===== config.mk =====
export PLATFORM = ihp-sg13g2
export DESIGN_NAME = mux_scan_capture
export DESIGN_NICKNAME = d
export VERILOG_FILES = /design/src/rtl/mux_scan_capture_pkg.sv /design/src/rtl/mux_scan_settle_cnt.sv /design/src/rtl/mux_scan_capture.sv
export SDC_FILE = /design/constraint.sdc
export NUM_CORES = 1
export LEC_CHECK = 0
export BUFFER_PORTS_ARGS = -buffer_cell sg13g2_buf_4
export CELL_PAD_IN_SITES_DETAIL_PLACEMENT = 0
export CELL_PAD_IN_SITES_GLOBAL_PLACEMENT = 1
export CORE_AREA = 24 24 87 90
export DETAILED_ROUTE_END_ITERATION = 6
export DIE_AREA = 0 0 111 114
export MAX_ROUTING_LAYER = Metal4
export PLACE_DENSITY_LB_ADDON = 0.2
export SLEW_MARGIN = 20
export SYNTH_ARGS = -nofsm -noshare
export SYNTH_HDL_FRONTEND = slang
export SYNTH_SLANG_ARGS = --single-unit

===== constraint.sdc =====
create_clock -name clk -period 1.2 [get_ports clk]
set_clock_uncertainty 0.2 [all_clocks]
set_input_delay 0.06 -clock clk [delete_from_list [all_inputs] [get_ports clk]]
set_output_delay 0.06 -clock clk [all_outputs]
set_load 0.005 [all_outputs]

===== src/rtl/mux_scan_capture_pkg.sv =====
// Shared definitions for the scanned 4:1 mux capture stage.
// Optional feature macro: MUX_SCAN_PARITY_EN (parity helper used only when defined).
package mux_scan_capture_pkg;

  localparam int unsigned SEL_W = 2;
  localparam logic [SEL_W-1:0] LAST_CH = 2'd3;

  typedef enum logic [1:0] {
    IDLE   = 2'd0,
    SETTLE = 2'd1,
    SAMPLE = 2'd2,
    HOLD   = 2'd3
  } scan_state_t;

  function automatic logic word_parity_of(input logic [3:0] w);
    return ^w;
  endfunction

endpackage


===== src/rtl/mux_scan_settle_cnt.sv =====
// Loadable 4-bit settle down-counter; done flags the last settle cycle (count==1).
module mux_scan_settle_cnt (
  input  logic       clk,
  input  logic       rst_n,
  input  logic       load,
  input  logic [3:0] load_val,
  input  logic       dec,
  output logic       done
);

  logic [3:0] count;

  // Load takes priority; decrement saturates at zero.
  always_ff @(posedge clk or negedge rst_n) begin
    if (!rst_n) begin
      count <= '0;
    end else if (load) begin
      count <= load_val;
    end else if (dec && (count != 4'd0)) begin
      count <= count - 4'd1;
    end
  end

  assign done = (count == 4'd1);

endmodule


===== src/rtl/mux_scan_capture.sv =====
// Scan sequencer around the 4:1 lab mux: steps sel through all channels,
// settles, samples x_in and presents the 4-bit word with valid/ready.
// Optional feature macro: MUX_SCAN_PARITY_EN adds the word_parity output.
module mux_scan_capture
  import mux_scan_capture_pkg::*;
#(
  parameter int unsigned SETTLE_CYCLES = 2,
  parameter int unsigned NUM_CH        = 4
) (
  input  logic             clk,
  input  logic             rst_n,
  input  logic             start,
  input  logic             x_in,
  output logic [SEL_W-1:0] sel,
  output logic             busy,
  output logic [3:0]       word_out,
  output logic             word_valid,
  input  logic             word_ready,
`ifdef MUX_SCAN_PARITY_EN
  output logic             word_parity,
`endif
  output logic             overrun
);

  localparam logic [3:0]  SETTLE_LD = 4'(SETTLE_CYCLES);
  localparam scan_state_t FIRST_ST  = (SETTLE_CYCLES == 0) ? SAMPLE : SETTLE;

  scan_state_t           state;
  logic [NUM_CH-2:0]     shadow;
  logic                  cnt_load;
  logic                  cnt_dec;
  logic                  cnt_done;

  // Counter reloads whenever a new settle window opens.
  always_comb begin
    cnt_load = 1'b0;
    unique case (state)
      IDLE:    cnt_load = start;
      SAMPLE:  cnt_load = (sel != LAST_CH);
      HOLD:    cnt_load = word_ready && start;
      default: cnt_load = 1'b0;
    endcase
    cnt_dec = (state == SETTLE);
  end

  mux_scan_settle_cnt u_settle_cnt (
    .clk      (clk),
    .rst_n    (rst_n),
    .load     (cnt_load),
    .load_val (SETTLE_LD),
    .dec      (cnt_dec),
    .done     (cnt_done)
  );

  // Scan FSM, shadow capture, word assembly and overrun flag.
  // Shadow is a right-shift register filled MSB-first, so after channels
  // 0..2 it holds {x2,x1,x0}, the same layout as indexing shadow[sel].
  always_ff @(posedge clk or negedge rst_n) begin
    if (!rst_n) begin
      state       <= IDLE;
      sel         <= '0;
      busy        <= 1'b0;
      word_out    <= '0;
      word_valid  <= 1'b0;
      overrun     <= 1'b0;
      shadow      <= '0;
`ifdef MUX_SCAN_PARITY_EN
      word_parity <= 1'b0;
`endif
    end else begin
      unique case (state)
        IDLE: begin
          if (start) begin
            sel   <= '0;
            busy  <= 1'b1;
            state <= FIRST_ST;
          end
        end
        SETTLE: begin
          if (start) overrun <= 1'b1;
          if (cnt_done) state <= SAMPLE;
        end
        SAMPLE: begin
          if (start) overrun <= 1'b1;
          if (sel != LAST_CH) begin
            shadow <= {x_in, shadow[NUM_CH-2:1]};
            sel    <= sel + 1'b1;
            state  <= FIRST_ST;
          end else begin
            word_out    <= {x_in, shadow};
`ifdef MUX_SCAN_PARITY_EN
            word_parity <= word_parity_of({x_in, shadow});
`endif
            word_valid  <= 1'b1;
            busy        <= 1'b0;
            sel         <= '0;
            state       <= HOLD;
          end
        end
        HOLD: begin
          if (word_ready) begin
            word_valid <= 1'b0;
            if (start) begin
              sel   <= '0;
              busy  <= 1'b1;
              state <= FIRST_ST;
            end else begin
              state <= IDLE;
            end
          end else if (start) begin
            overrun <= 1'b1;
          end
        end
        default: state <= IDLE;
      endcase
    end
  end

endmodule


Word-level counts from Yosys, hierarchy flattened

Cells that the tools add are included.

$add $sub $neg: 2
Eq/ne operators: 10
Multiplexer cells: 23
Bitwise gates (word level): 1
Reductions and logical operators: 16

Operator list:

| kind                  | number |
|---|---|
| $mux W2               | 7 |
| $ne A2 B2 Y1 const B  | 6 |
| $reduce_and A3 Y1     | 3 |
| $mux W1               | 8 |
| $mux W4               | 2 |
| $pmux W2 S4           | 1 |
| $reduce_and A2 Y1     | 4 |
| $pmux W1 S3           | 2 |
| $pmux W2 S3           | 1 |
| $reduce_bool A2 Y1    | 3 |
| $eq A2 B2 Y1 const B  | 2 |
| $eq A4 B1 Y1 const B  | 1 |
| $pmux W1 S2           | 2 |
| $reduce_bool A4 Y1    | 1 |
| $sub A4 B1 Y4 const B | 1 |
| $reduce_bool A3 Y1    | 1 |
| $add A2 B1 Y2 const B | 1 |
| $eq A2 B1 Y1 const B  | 1 |
| $logic_and A1 B1 Y1   | 2 |
| $logic_not A2 Y1      | 1 |
| $reduce_or A2 Y1      | 1 |
| $not A1 Y1            | 1 |

Register bits: 18
Bits of input ports: 5
Output and inout bits: 9
Logic and storage cells: 60

Depth between registers and ports, before layout

Gate-level depths: netlist (run 1).

Depth in word-level cells: 4
Mapped depth: 4
Mapped depth without buffers: 3

Cells and area by module

From an unflattened synthesis (run 1), not the netlist that was laid out.

Cells, all modules: 91
Area, all modules: 1627.5 µm²

Modules (own cells, without submodules):

| module              | instances | cells an instance | area an instance (µm²) | seq. area each (µm²) |
|---|---|---|---|---|
| mux_scan_capture    | 1         | 64                | 1210.2                 | 685.8 |
| mux_scan_settle_cnt | 1         | 27                | 417.3                  | 196.0 |

Worst setup path after synthesis (run 1)

OpenSTA, ideal clock, no wires.

Path kind: flip-flop to flip-flop
From: register state[1]
To: register word_out[1]
Library setup time: 122 ps
Arrival time: 707 ps
Required time: 878 ps
Path slack: 171 ps
Cell stages (with the launch flop): 4
Buffers on the path: 0
Period minus slack after synthesis: 1029 ps
Path through: dfrbpq_1 nor2b_2 nor2b_2 mux2_1

Cells in the longest elaborated chain, start to end: 2

RTL lines:

| what                               | RTL line               | text |
|---|---|---|
| from (decl)                        | mux_scan_capture.sv:28 | `scan_state_t state;` |
| from (signal assigned)             | mux_scan_capture.sv:60 | `state <= IDLE;` |
| from (signal assigned)             | mux_scan_capture.sv:76 | `state <= FIRST_ST;` |
| from (signal assigned)             | mux_scan_capture.sv:81 | `if (cnt_done) state <= SAMPLE;` |
| $eq A2 B2 Y1                       | mux_scan_capture.sv:71 | `unique case (state)` |
| $reduce_and A2 Y1 (no source line) | --                     |  |
| to (signal assigned)               | mux_scan_capture.sv:90 | `word_out <= {x_in, shadow};` |
| to (decl)                          | mux_scan_capture.sv:16 | `output logic [3:0] word_out,` |

Every way passes these cells.
A chain may end at the register's enable or synchronous reset.

Final worst setup path (run 1)

From: register state[1]
To: register word_out[0]

The elaborated chain is that of the path after synthesis.

==> impl_metrics.yaml, run 1 <==
critical_path:
  setup.worst_path.start_class: "flop"
  worstPathArrival_ns: 0.98
  crit_path_start: "state[1]"
  r2r-start: "state[1]"
  worst_setup_path_end_kind: "flop"
  worst_ep_required_time_ns: 1.08
  path_max_fanout: 8
  path_class: "reg -> reg"
sta:
  setup_tns_ns: 0
  hold_viol_final: 0
  worst_pin_slew_ns: 0.227
  slew_headroom_pct: 91.0
  rsz0062_at_grt: "false"
  finalCriticalPeriod_ns: 1.11
  fin_crit_sh_pct: 92.1
  drv_fanout: 0
  max_freq_ghz: 0.905
  report.final.slew_viol_count: 0
  setup_viol: 0
cells_and_area:
  multiInputGateArea_um2: 626
  syn_to_final_growth_pct: 19.3
  nets: 114
  n_antenna_cell: 0
  final_common_cell: "dfrbpq_1"
  register_area_um2: 884
  drive_above_1_share_pct: 21.1
  layout_common_cells: "dfrbpq_1 (17), buf_4 (13), mux2_1 (7), inv_1 (7), buf_1 (7)"
  fillers: 217
  utilization_pct: 49.9
synthesis:
  postSynthNetCount: 85
  syn_inst: 80
  ys_ff_latch: 18
  synth-main-ff-cell: "dfrbpq_1"
  yosys_warnings: 1
  synth_seq_area_share_pct: 55.4
  syn_area_per_cell_um2: 19.9
  synth_cell_types: 26
  syn_area_um2: 1590
floorplan:
  rows: 16
  fp.dieW_um: 111
  fp.dieH_um: 114
  taps: 0
  num_io_pins: 14
  dieArea_um2: 12700
  core-area_um2: 3800
  initial_core_util_pct: 41.8
run_status:
  outcome: "finished, final reports clean"
global_routing:
  grt_pass1_vias: 703
  grt-ovfl-total: 0
  grtUsagemetal3_pct: 4.86
  grt_usage_pct: 4.48
  antenna_found_initial: 0
  grt_start_max_net_pins: 9
  grt_pass1_wl_um: 4270
  top_usage_layer: "Metal2"
  grt_use_metal4_pct: 0
  grtUsagemetal2_pct: 8.45
power_and_ir_drop:
  p_leak_nw: 131
  powerDensity_nw_per_um2: 781
  ir_worst_vdd_mv: 3.30
routing:
  drt_iter0_markers: 43
  metal2_length_um: 1430
  wl_metal3_um: 1130
  wl_metal4_um: 51
  via_per_inst: 6.09
  routed_wl_um: 2610
  firstDrtPassIters: 4
  ant_nets: 0
  avgRoutedWirePerCell_um: 23.9
  vias: 664
  drc: 0
clocking:
  cts_root_buf: "buf_2"
  clock_sinks: 18
  cts_buffer_depth: 2
  cts_tree: "done"
  cts_max_level: 2
  cts.clk_slew.worst_paths_ns: 0.06
  cts_buffers: 5
  clk_latency_ns: 0.20
worst_hold_path:
  min_from: "busy"
  hold_class: "reg -> reg"
flow_run:
  cap_viol_max_count: 0
place:
  gp_congestion: 0.588
  dp_hpwl_um: 1920
  io_buffers: 13
## cell usage after synthesis, types with 2 or more instances
cell type | n | area [um2]
nor2b_1 | 3 | 27.2
nor3_1 | 3 | 27.2
a21oi_1 | 3 | 27.2
or4_1 | 2 | 29.0
nand3_1 | 3 | 27.2
nand3b_1 | 2 | 25.4
o21ai_1 | 6 | 54.4
nand2_1 | 4 | 29.0
and3_1 | 2 | 25.4
a22oi_1 | 2 | 21.7
inv_1 | 5 | 27.2
nor2b_2 | 2 | 25.4
or3_1 | 2 | 25.4
mux2_1 | 7 | 127
nand2b_1 | 2 | 18.1
dfrbpq_1 | 18 | 882
nor2_1 | 2 | 14.5
a221oi_1 | 2 | 29.0
or2_1 | 3 | 27.2
## path summary, 6_finish.rpt
| path | end | slack [ns] | cells past startpoint |
|---|---|---|---|
| max in group asynchronous | overrun | 0.26 | 3 |
| hold / removal | busy | 0.11 | 2 |
| setup / recovery | word_out[0] | 0.09 | 3 |
| min in group asynchronous | u_settle_cnt.count[3] | 0.23 | 2 |
| hold reg to reg | busy | 0.11 | 2 |
| setup reg to reg | word_out[0] | 0.09 | 3 |
## metal layers
metal	vias to the layer above	part of all wire, %
Metal3	13	43
Metal2	296	55
Metal4	0	2.0
Metal5	-	0
Metal1	355	-
## what timing repair did
action                                  CTS  global route
endpoints found under the hold margin    11             0
gates resized for setup                   0             2
hold buffers                              4             0
endpoints found under the setup margin    0             5
setup buffers                             0             1
## kinds of logic (layout without fill, tap and decap cells)
group,after synthesis,after routing,synth area share [%]
flops,18,18,55.4
mux,7,7,7.98
buf+inv,7,36,5.47
simple gates,34,34,22.0
compound gates,14,14,9.12
## critical path, stage by stage (launching register included)
cell	delay (ns)
dfrbpq_2	0.23
nor2b_2	0.14
nor2b_2	0.22
mux2_1	0.20
## through the flow
stage	instances	hold slack (ns)	total power, mW	cell area, um2	worst slack [ns]
floorplan	80	-0.0430	1.19	1590	0.171
global placement	97	0.0552	1.26	1760	0.102
detailed placement	97	0.0570	1.26	1760	0.0689
CTS	108	0.112	1.49	1890	0.0476
global route	109	0.136	1.56	1900	0.00338
finish	109	0.106	1.48	1900	0.0946
## power breakdown
part           internal [mW]  switching (mW)
Sequential             0.939          0.0569
Clock                 0.0878           0.137
Combinational          0.149           0.113
## cell type report
cell class / count / area share, %
flip-flops and latches: 18 / 46.6
inverters: 5 / 1.43
multi-input cells: 55 / 33.0
clock buffers: 5 / 2.39
clock inverters: 2 / 0.574
repair buffers: 24 / 16.1
## state kept, by name, summed over array words and instances (netlist names)
register,flops
busy,1
u_settle_cnt.count,4
sel,2
shadow,3
word_out,4
overrun,1
state,2
word_valid,1
(Power assumes the default switching activity.)
==> run 2, diff against run 1 <==
--- a/config.mk
+++ b/config.mk
@@ -5,7 +5,7 @@
 export SDC_FILE = /design/constraint.sdc
 export NUM_CORES = 1
 export LEC_CHECK = 0
-export BUFFER_PORTS_ARGS = -buffer_cell sg13g2_buf_4
+export BUFFER_PORTS_ARGS = -buffer_cell sg13g2_buf_2
 export CELL_PAD_IN_SITES_DETAIL_PLACEMENT = 0
 export CELL_PAD_IN_SITES_GLOBAL_PLACEMENT = 1
 export CORE_AREA = 24 24 87 90
@@ -13,6 +13,7 @@
 export DIE_AREA = 0 0 111 114
 export MAX_ROUTING_LAYER = Metal4
 export PLACE_DENSITY_LB_ADDON = 0.2
+export SKIP_LAST_GASP = 1
 export SLEW_MARGIN = 20
 export SYNTH_ARGS = -nofsm -noshare
 export SYNTH_HDL_FRONTEND = slang
==> run 2 against run 1 <==
Global-route usage fell by 0.17 points. Sequential share of layout area rose by 1.7 points. Power fell by 1.6%. Worst setup slack got worse by 0.029 ns. Cell count rose by 0.92%. Critical path depth did not move. Fmax fell by 2.6%. Sequential power fell by 0.4%. Sequential cell count did not move. Utilization fell by 1.8 points.
==> impl_metrics.yaml, run 2 (synthesized netlist as in run 1, its figures left out) <==
run_status:
  outcome: "finished, final reports clean"
cells_and_area:
  fin_area_um2: 1830
  drive_above_1_share_pct: 19.1
  nets: 115
  layout_common_cells: "dfrbpq_1 (18), buf_2 (18), buf_1 (8)"
  utilization_pct: 48.1
  n_antenna_cell: 0
  reg_top3: "u_settle_cnt.count x4, word_out x4, shadow x3"
  syn_to_final_growth_pct: 14.9
global_routing:
  antenna_found_initial: 0
  grt_usage_pct: 4.31
  grt_pass1_vias: 695
  grt_pass1_wl_um: 4160
  grt-ovfl-total: 0
  grt_start_max_net_pins: 8
floorplan:
  initial_core_util_pct: 41.8
  rows: 16
  taps: 0
  num_io_pins: 14
  core-area_um2: 3800
  dieArea_um2: 12700
  fp.dieW_um: 111
  fp.dieH_um: 114
power_and_ir_drop:
  powerDensity_nw_per_um2: 798
  pwr-share-comb_pct: 16.9
  pwr-share-seq_pct: 67.9
  power_switching_uw: 299
  clkPwrFrac_pct: 15.2
  ir_worst_vdd_mv: 4.39
  switching_share_pct: 20.5
  p_int_mw: 1.16
  p_leak_nw: 134
clocking:
  postCtsHoldBufs: 4
  ctsResizeCount: 0
  clock_sinks: 18
  cts_max_level: 2
  cts.clk_slew.worst_paths_ns: 0.06
  cts_tree: "done"
  clk_latency_ns: 0.19
  cts_buffer_depth: 2
  cts_buffers: 5
  cts_setup_buffers: 0
  cts_root_buf: "buf_2"
sta:
  setup_tns_ns: 0
  report.final.slew_viol_count: 0
  finalCriticalPeriod_ns: 1.13
  drv_fanout: 0
  rsz0062_at_grt: "false"
  setup_viol: 0
  hold_viol_final: 0
  worst_pin_slew_ns: 0.204
  max_freq_ghz: 0.882
  layout_setup_ws_ns: 0.0656
  slew_headroom_pct: 91.9
  fin_crit_sh_pct: 94.5
place:
  dpl_cell_area_um2: 1710
  dp_hpwl_um: 1950
  post-place-ws_ns: 0.0799
  io_buffers: 13
  gp_congestion: 0.589
critical_path:
  path_max_fanout: 7
  slowest_stage: "dfrbpq_1"
  setup.worst_path.start_class: "flop"
  path_common_cell: "nor2b_2"
  path_cells: "nor2b_2 -> nor2b_2 -> mux2_1"
  worstPathArrival_ns: 1.00
  worst_ep_required_time_ns: 1.07
  path_class: "reg -> reg"
  max_stage_delay_ns: 0.25
  worst_setup_path_end_kind: "flop"
routing:
  drt_iter0_markers: 37
  ant_nets: 0
  routed_wl_um: 2550
  drc: 0
  via_per_inst: 5.79
  vias: 637
  avgRoutedWirePerCell_um: 23.2
  firstDrtPassIters: 2
flow_run:
  cap_viol_max_count: 0
worst_hold_path:
  hold_class: "reg -> reg"
## run 2: cell types whose count changed in the layout (fill, tap and decap cells not counted), sizes merged
cell,change
buf,+1
## run 2: final timing paths
check | depth (start not counted) | to | slack, ns | start
worst max-delay path | 3 | word_out[1] | 0.07 | state[1]
worst min-delay path | 2 | busy | 0.10 | busy
max in group asynchronous | 3 | word_out[1] | 0.32 | rst_n
worst max register to register | 3 | word_out[1] | 0.07 | state[1]
worst min register to register | 2 | busy | 0.10 | busy
min in group asynchronous | 2 | u_settle_cnt.count[3] | 0.26 | rst_n
## run 2: power groups by stage
stage          sequential [mW]  clock [mW]  combinational (mW)
3_3_place_gp              1.00           0               0.243
6_report                 0.991       0.222               0.247
3_5_place_dp              1.01           0               0.241
4_1_cts                  0.993       0.234               0.251
5_1_grt                   1.00       0.261               0.281
2_1_floorplan            0.992           0               0.198
## run 2: routing by layer
layer / part of all wire (%) / wire length (um) / global-route usage [%] / up-vias
Metal4: 0.39 / 10 / 0 / 0
Metal5: 0 / 0 / - / -
Metal2: 54 / 1370 / 7.56 / 274
Metal3: 46 / 1170 / 5.09 / 4
Metal1: - / - / - / 359
## run 2: cell type report
cell class              instances  area, um2
repair buffers                 25        241
inverters                       5       27.2
multi-input cells              55        622
flip-flops and latches         18        882
clock inverters                 2       10.9
fillers                       218       1970
clock buffers                   5       45.4
## run 2: worst max-delay path: cells and delay by family, from the launching register on
kind / cells / cell delay [ns]
AND/OR/NAND/NOR: 2 / 0.36
flip-flops: 1 / 0.25
multiplexers: 1 / 0.20
## run 2: stage by stage
step	std cells	hold slack, ns	total power [mW]
CTS	110	0.114	1.48
finish	110	0.104	1.46
floorplan	80	-0.0430	1.19
detailed placement	99	0.0670	1.25
global placement	99	0.0616	1.25
global route	110	0.133	1.55
==> run 3, diff against run 2 <==
--- a/config.mk
+++ b/config.mk
@@ -8,9 +8,9 @@
 export BUFFER_PORTS_ARGS = -buffer_cell sg13g2_buf_2
 export CELL_PAD_IN_SITES_DETAIL_PLACEMENT = 0
 export CELL_PAD_IN_SITES_GLOBAL_PLACEMENT = 1
-export CORE_AREA = 24 24 87 90
+export CORE_AREA = 18 18 81 84
 export DETAILED_ROUTE_END_ITERATION = 6
-export DIE_AREA = 0 0 111 114
+export DIE_AREA = 0 0 99 102
 export MAX_ROUTING_LAYER = Metal4
 export PLACE_DENSITY_LB_ADDON = 0.2
 export SKIP_LAST_GASP = 1
==> run 3 against run 2 <==
Non-clock buffer count decreased by 2. Count of clock-buffer cells in the layout unchanged. Sequential share of layout area rose by 0.39 points. Fmax about the same. Sequential power is essentially flat. Utilization down 2.8 points. Die area fell by 20%. Power decreased by 0.21%. Combinational power shrank 2%.
==> impl_metrics.yaml, run 3 (synthesized netlist as in run 1, its figures left out) <==
sta:
  worst_pin_slew_ns: 0.192
  setup_viol: 0
  hold_viol_final: 0
  finalHoldWorstSlack_ns: 0.114
  fin_crit_sh_pct: 94.6
  drv_fanout: 0
  rsz0062_at_grt: "false"
  slew_headroom_pct: 92.4
  max_freq_ghz: 0.881
  finalCriticalPeriod_ns: 1.13
  setup_tns_ns: 0
  report.final.slew_viol_count: 0
clocking:
  ctsResizeCount: 0
  cts_buffers: 5
  cts_root_buf: "buf_2"
  clk_latency_ns: 0.19
  cts_buffer_depth: 2
  cts.clk_slew.worst_paths_ns: 0.06
  clock_sinks: 18
  cts_tree: "done"
  cts_max_level: 2
floorplan:
  fp.dieW_um: 99
  initial_core_util_pct: 39.7
  taps: 0
  core-area_um2: 4010
  num_io_pins: 14
  rows: 17
  dieArea_um2: 10100
  fp.dieH_um: 102
critical_path:
  setup.worst_path.start_class: "flop"
  rr_endpoint: "u_settle_cnt.count[3]"
  worstPathArrival_ns: 1.01
  worst_ep_required_time_ns: 1.07
  path_cells: "buf_1 -> and4_1 -> a221oi_1 -> and3_1"
  path_max_fanout: 8
  max_stage_delay_ns: 0.24
  worst_setup_path_end_kind: "flop"
  path_class: "reg -> reg"
  slowest_stage: "dfrbpq_1"
  ff2ff_setup_slack_ns: 0.07
  rr_worst_depth: 4
  r2r-start: "state[0]"
cells_and_area:
  drive_above_1_share_pct: 19.4
  utilization_pct: 45.2
  multiInputGateArea_um2: 622
  fin_area_um2: 1810
  n_antenna_cell: 0
  fin_cells: 108
  register_area_um2: 882
  fillers: 249
  reg_top3: "u_settle_cnt.count x4, word_out x4, shadow x3"
  syn_to_final_growth_pct: 14.0
  layout_common_cells: "dfrbpq_1 (18), buf_2 (18), mux2_1 (7), inv_1 (7)"
  nets: 113
routing:
  via_per_inst: 6.05
  routed_wl_um: 2630
  wl_metal4_um: 18
  drt_iter0_markers: 20
  metal2_length_um: 1470
  ant_nets: 0
  avgRoutedWirePerCell_um: 24.3
  vias: 653
  firstDrtPassIters: 4
  wl_metal3_um: 1140
  drc: 0
  top_layer: "Metal4"
global_routing:
  grt-ovfl-total: 0
  antenna_found_initial: 0
  grt_pass1_wl_um: 4310
  grt_pass1_vias: 674
  grt_start_max_net_pins: 9
  grt_usage_pct: 5.63
place:
  gp_congestion: 0.560
  dp_hpwl_um: 2000
  io_buffers: 13
  dpl_cell_area_um2: 1690
  placed_cells: 97
flow_run:
  cap_viol_max_count: 0
worst_hold_path:
  holdPathEnd: "busy"
  hold_class: "reg -> reg"
  hold_depth: 2
  min_from: "busy"
run_status:
  outcome: "finished, final reports clean"
power_and_ir_drop:
  ir_worst_vdd_mv: 5.54
  p_leak_nw: 144
  powerDensity_nw_per_um2: 803
==> run 3: cell types whose count changed in the layout (fill, tap and decap cells not counted) <==
cell,delta
buf_1,-2
==> run 3: worst max-delay path, delay by kind of cell, from the launching register on <==
family                 cells  cell delay, ns
DFF                        1            0.24
and+or+nand+nor            2            0.28
buffers and inverters      1            0.16
AOI/OAI and AO/OA          1            0.13
==> run 3: area by class of cell <==
| type | count | share of cell area [%] |
|---|---|---|
| Multi-Input combinational cell | 55 | 34.3 |
| Clock buffer | 5 | 2.50 |
| Clock inverter | 2 | 0.600 |
| Inverter | 5 | 1.50 |
| Timing Repair Buffer | 23 | 12.5 |
| Sequential cell | 18 | 48.6 |
==> run 3: stage by stage <==
| stage | power (mW) | setup slack (ns) |
|---|---|---|
| global placement | 1.24 | 0.0845 |
| detailed placement | 1.24 | 0.0790 |
| finish | 1.46 | 0.0652 |
| CTS | 1.47 | 0.0644 |
| global route | 1.54 | 0.0140 |
| floorplan | 1.19 | 0.171 |
==> run 3: report_power, final <==
group | internal (mW) | switching [mW] | total (mW)
combinational | 0.131 | 0.111 | 0.242
clock | 0.0877 | 0.132 | 0.220
sequential | 0.938 | 0.0562 | 0.994
==> run 3: repair_timing <==
action,4_1_cts,5_1_grt
hold buffers,4,0
hold endpoints to repair,9,0
setup buffers,0,0
setup endpoints to repair,0,0
==> run 3: metal layers <==
layer | GRT usage [%] | vias up
Metal5 | - | -
Metal4 | 0 | 0
Metal3 | 5.80 | 6
Metal2 | 11.0 | 294
Metal1 | - | 353
==> run 3: worst max-delay path by stage <==
stage          slack (ns)     start                     to
2_1_floorplan        0.17  state[1]            word_out[1]
3_3_place_gp         0.08  state[0]  u_settle_cnt.count[3]
3_5_place_dp         0.08  state[1]            word_out[0]
4_1_cts              0.06  state[1]            word_out[1]
5_1_grt              0.01  state[0]  u_settle_cnt.count[3]
6_report             0.07  state[0]  u_settle_cnt.count[3]
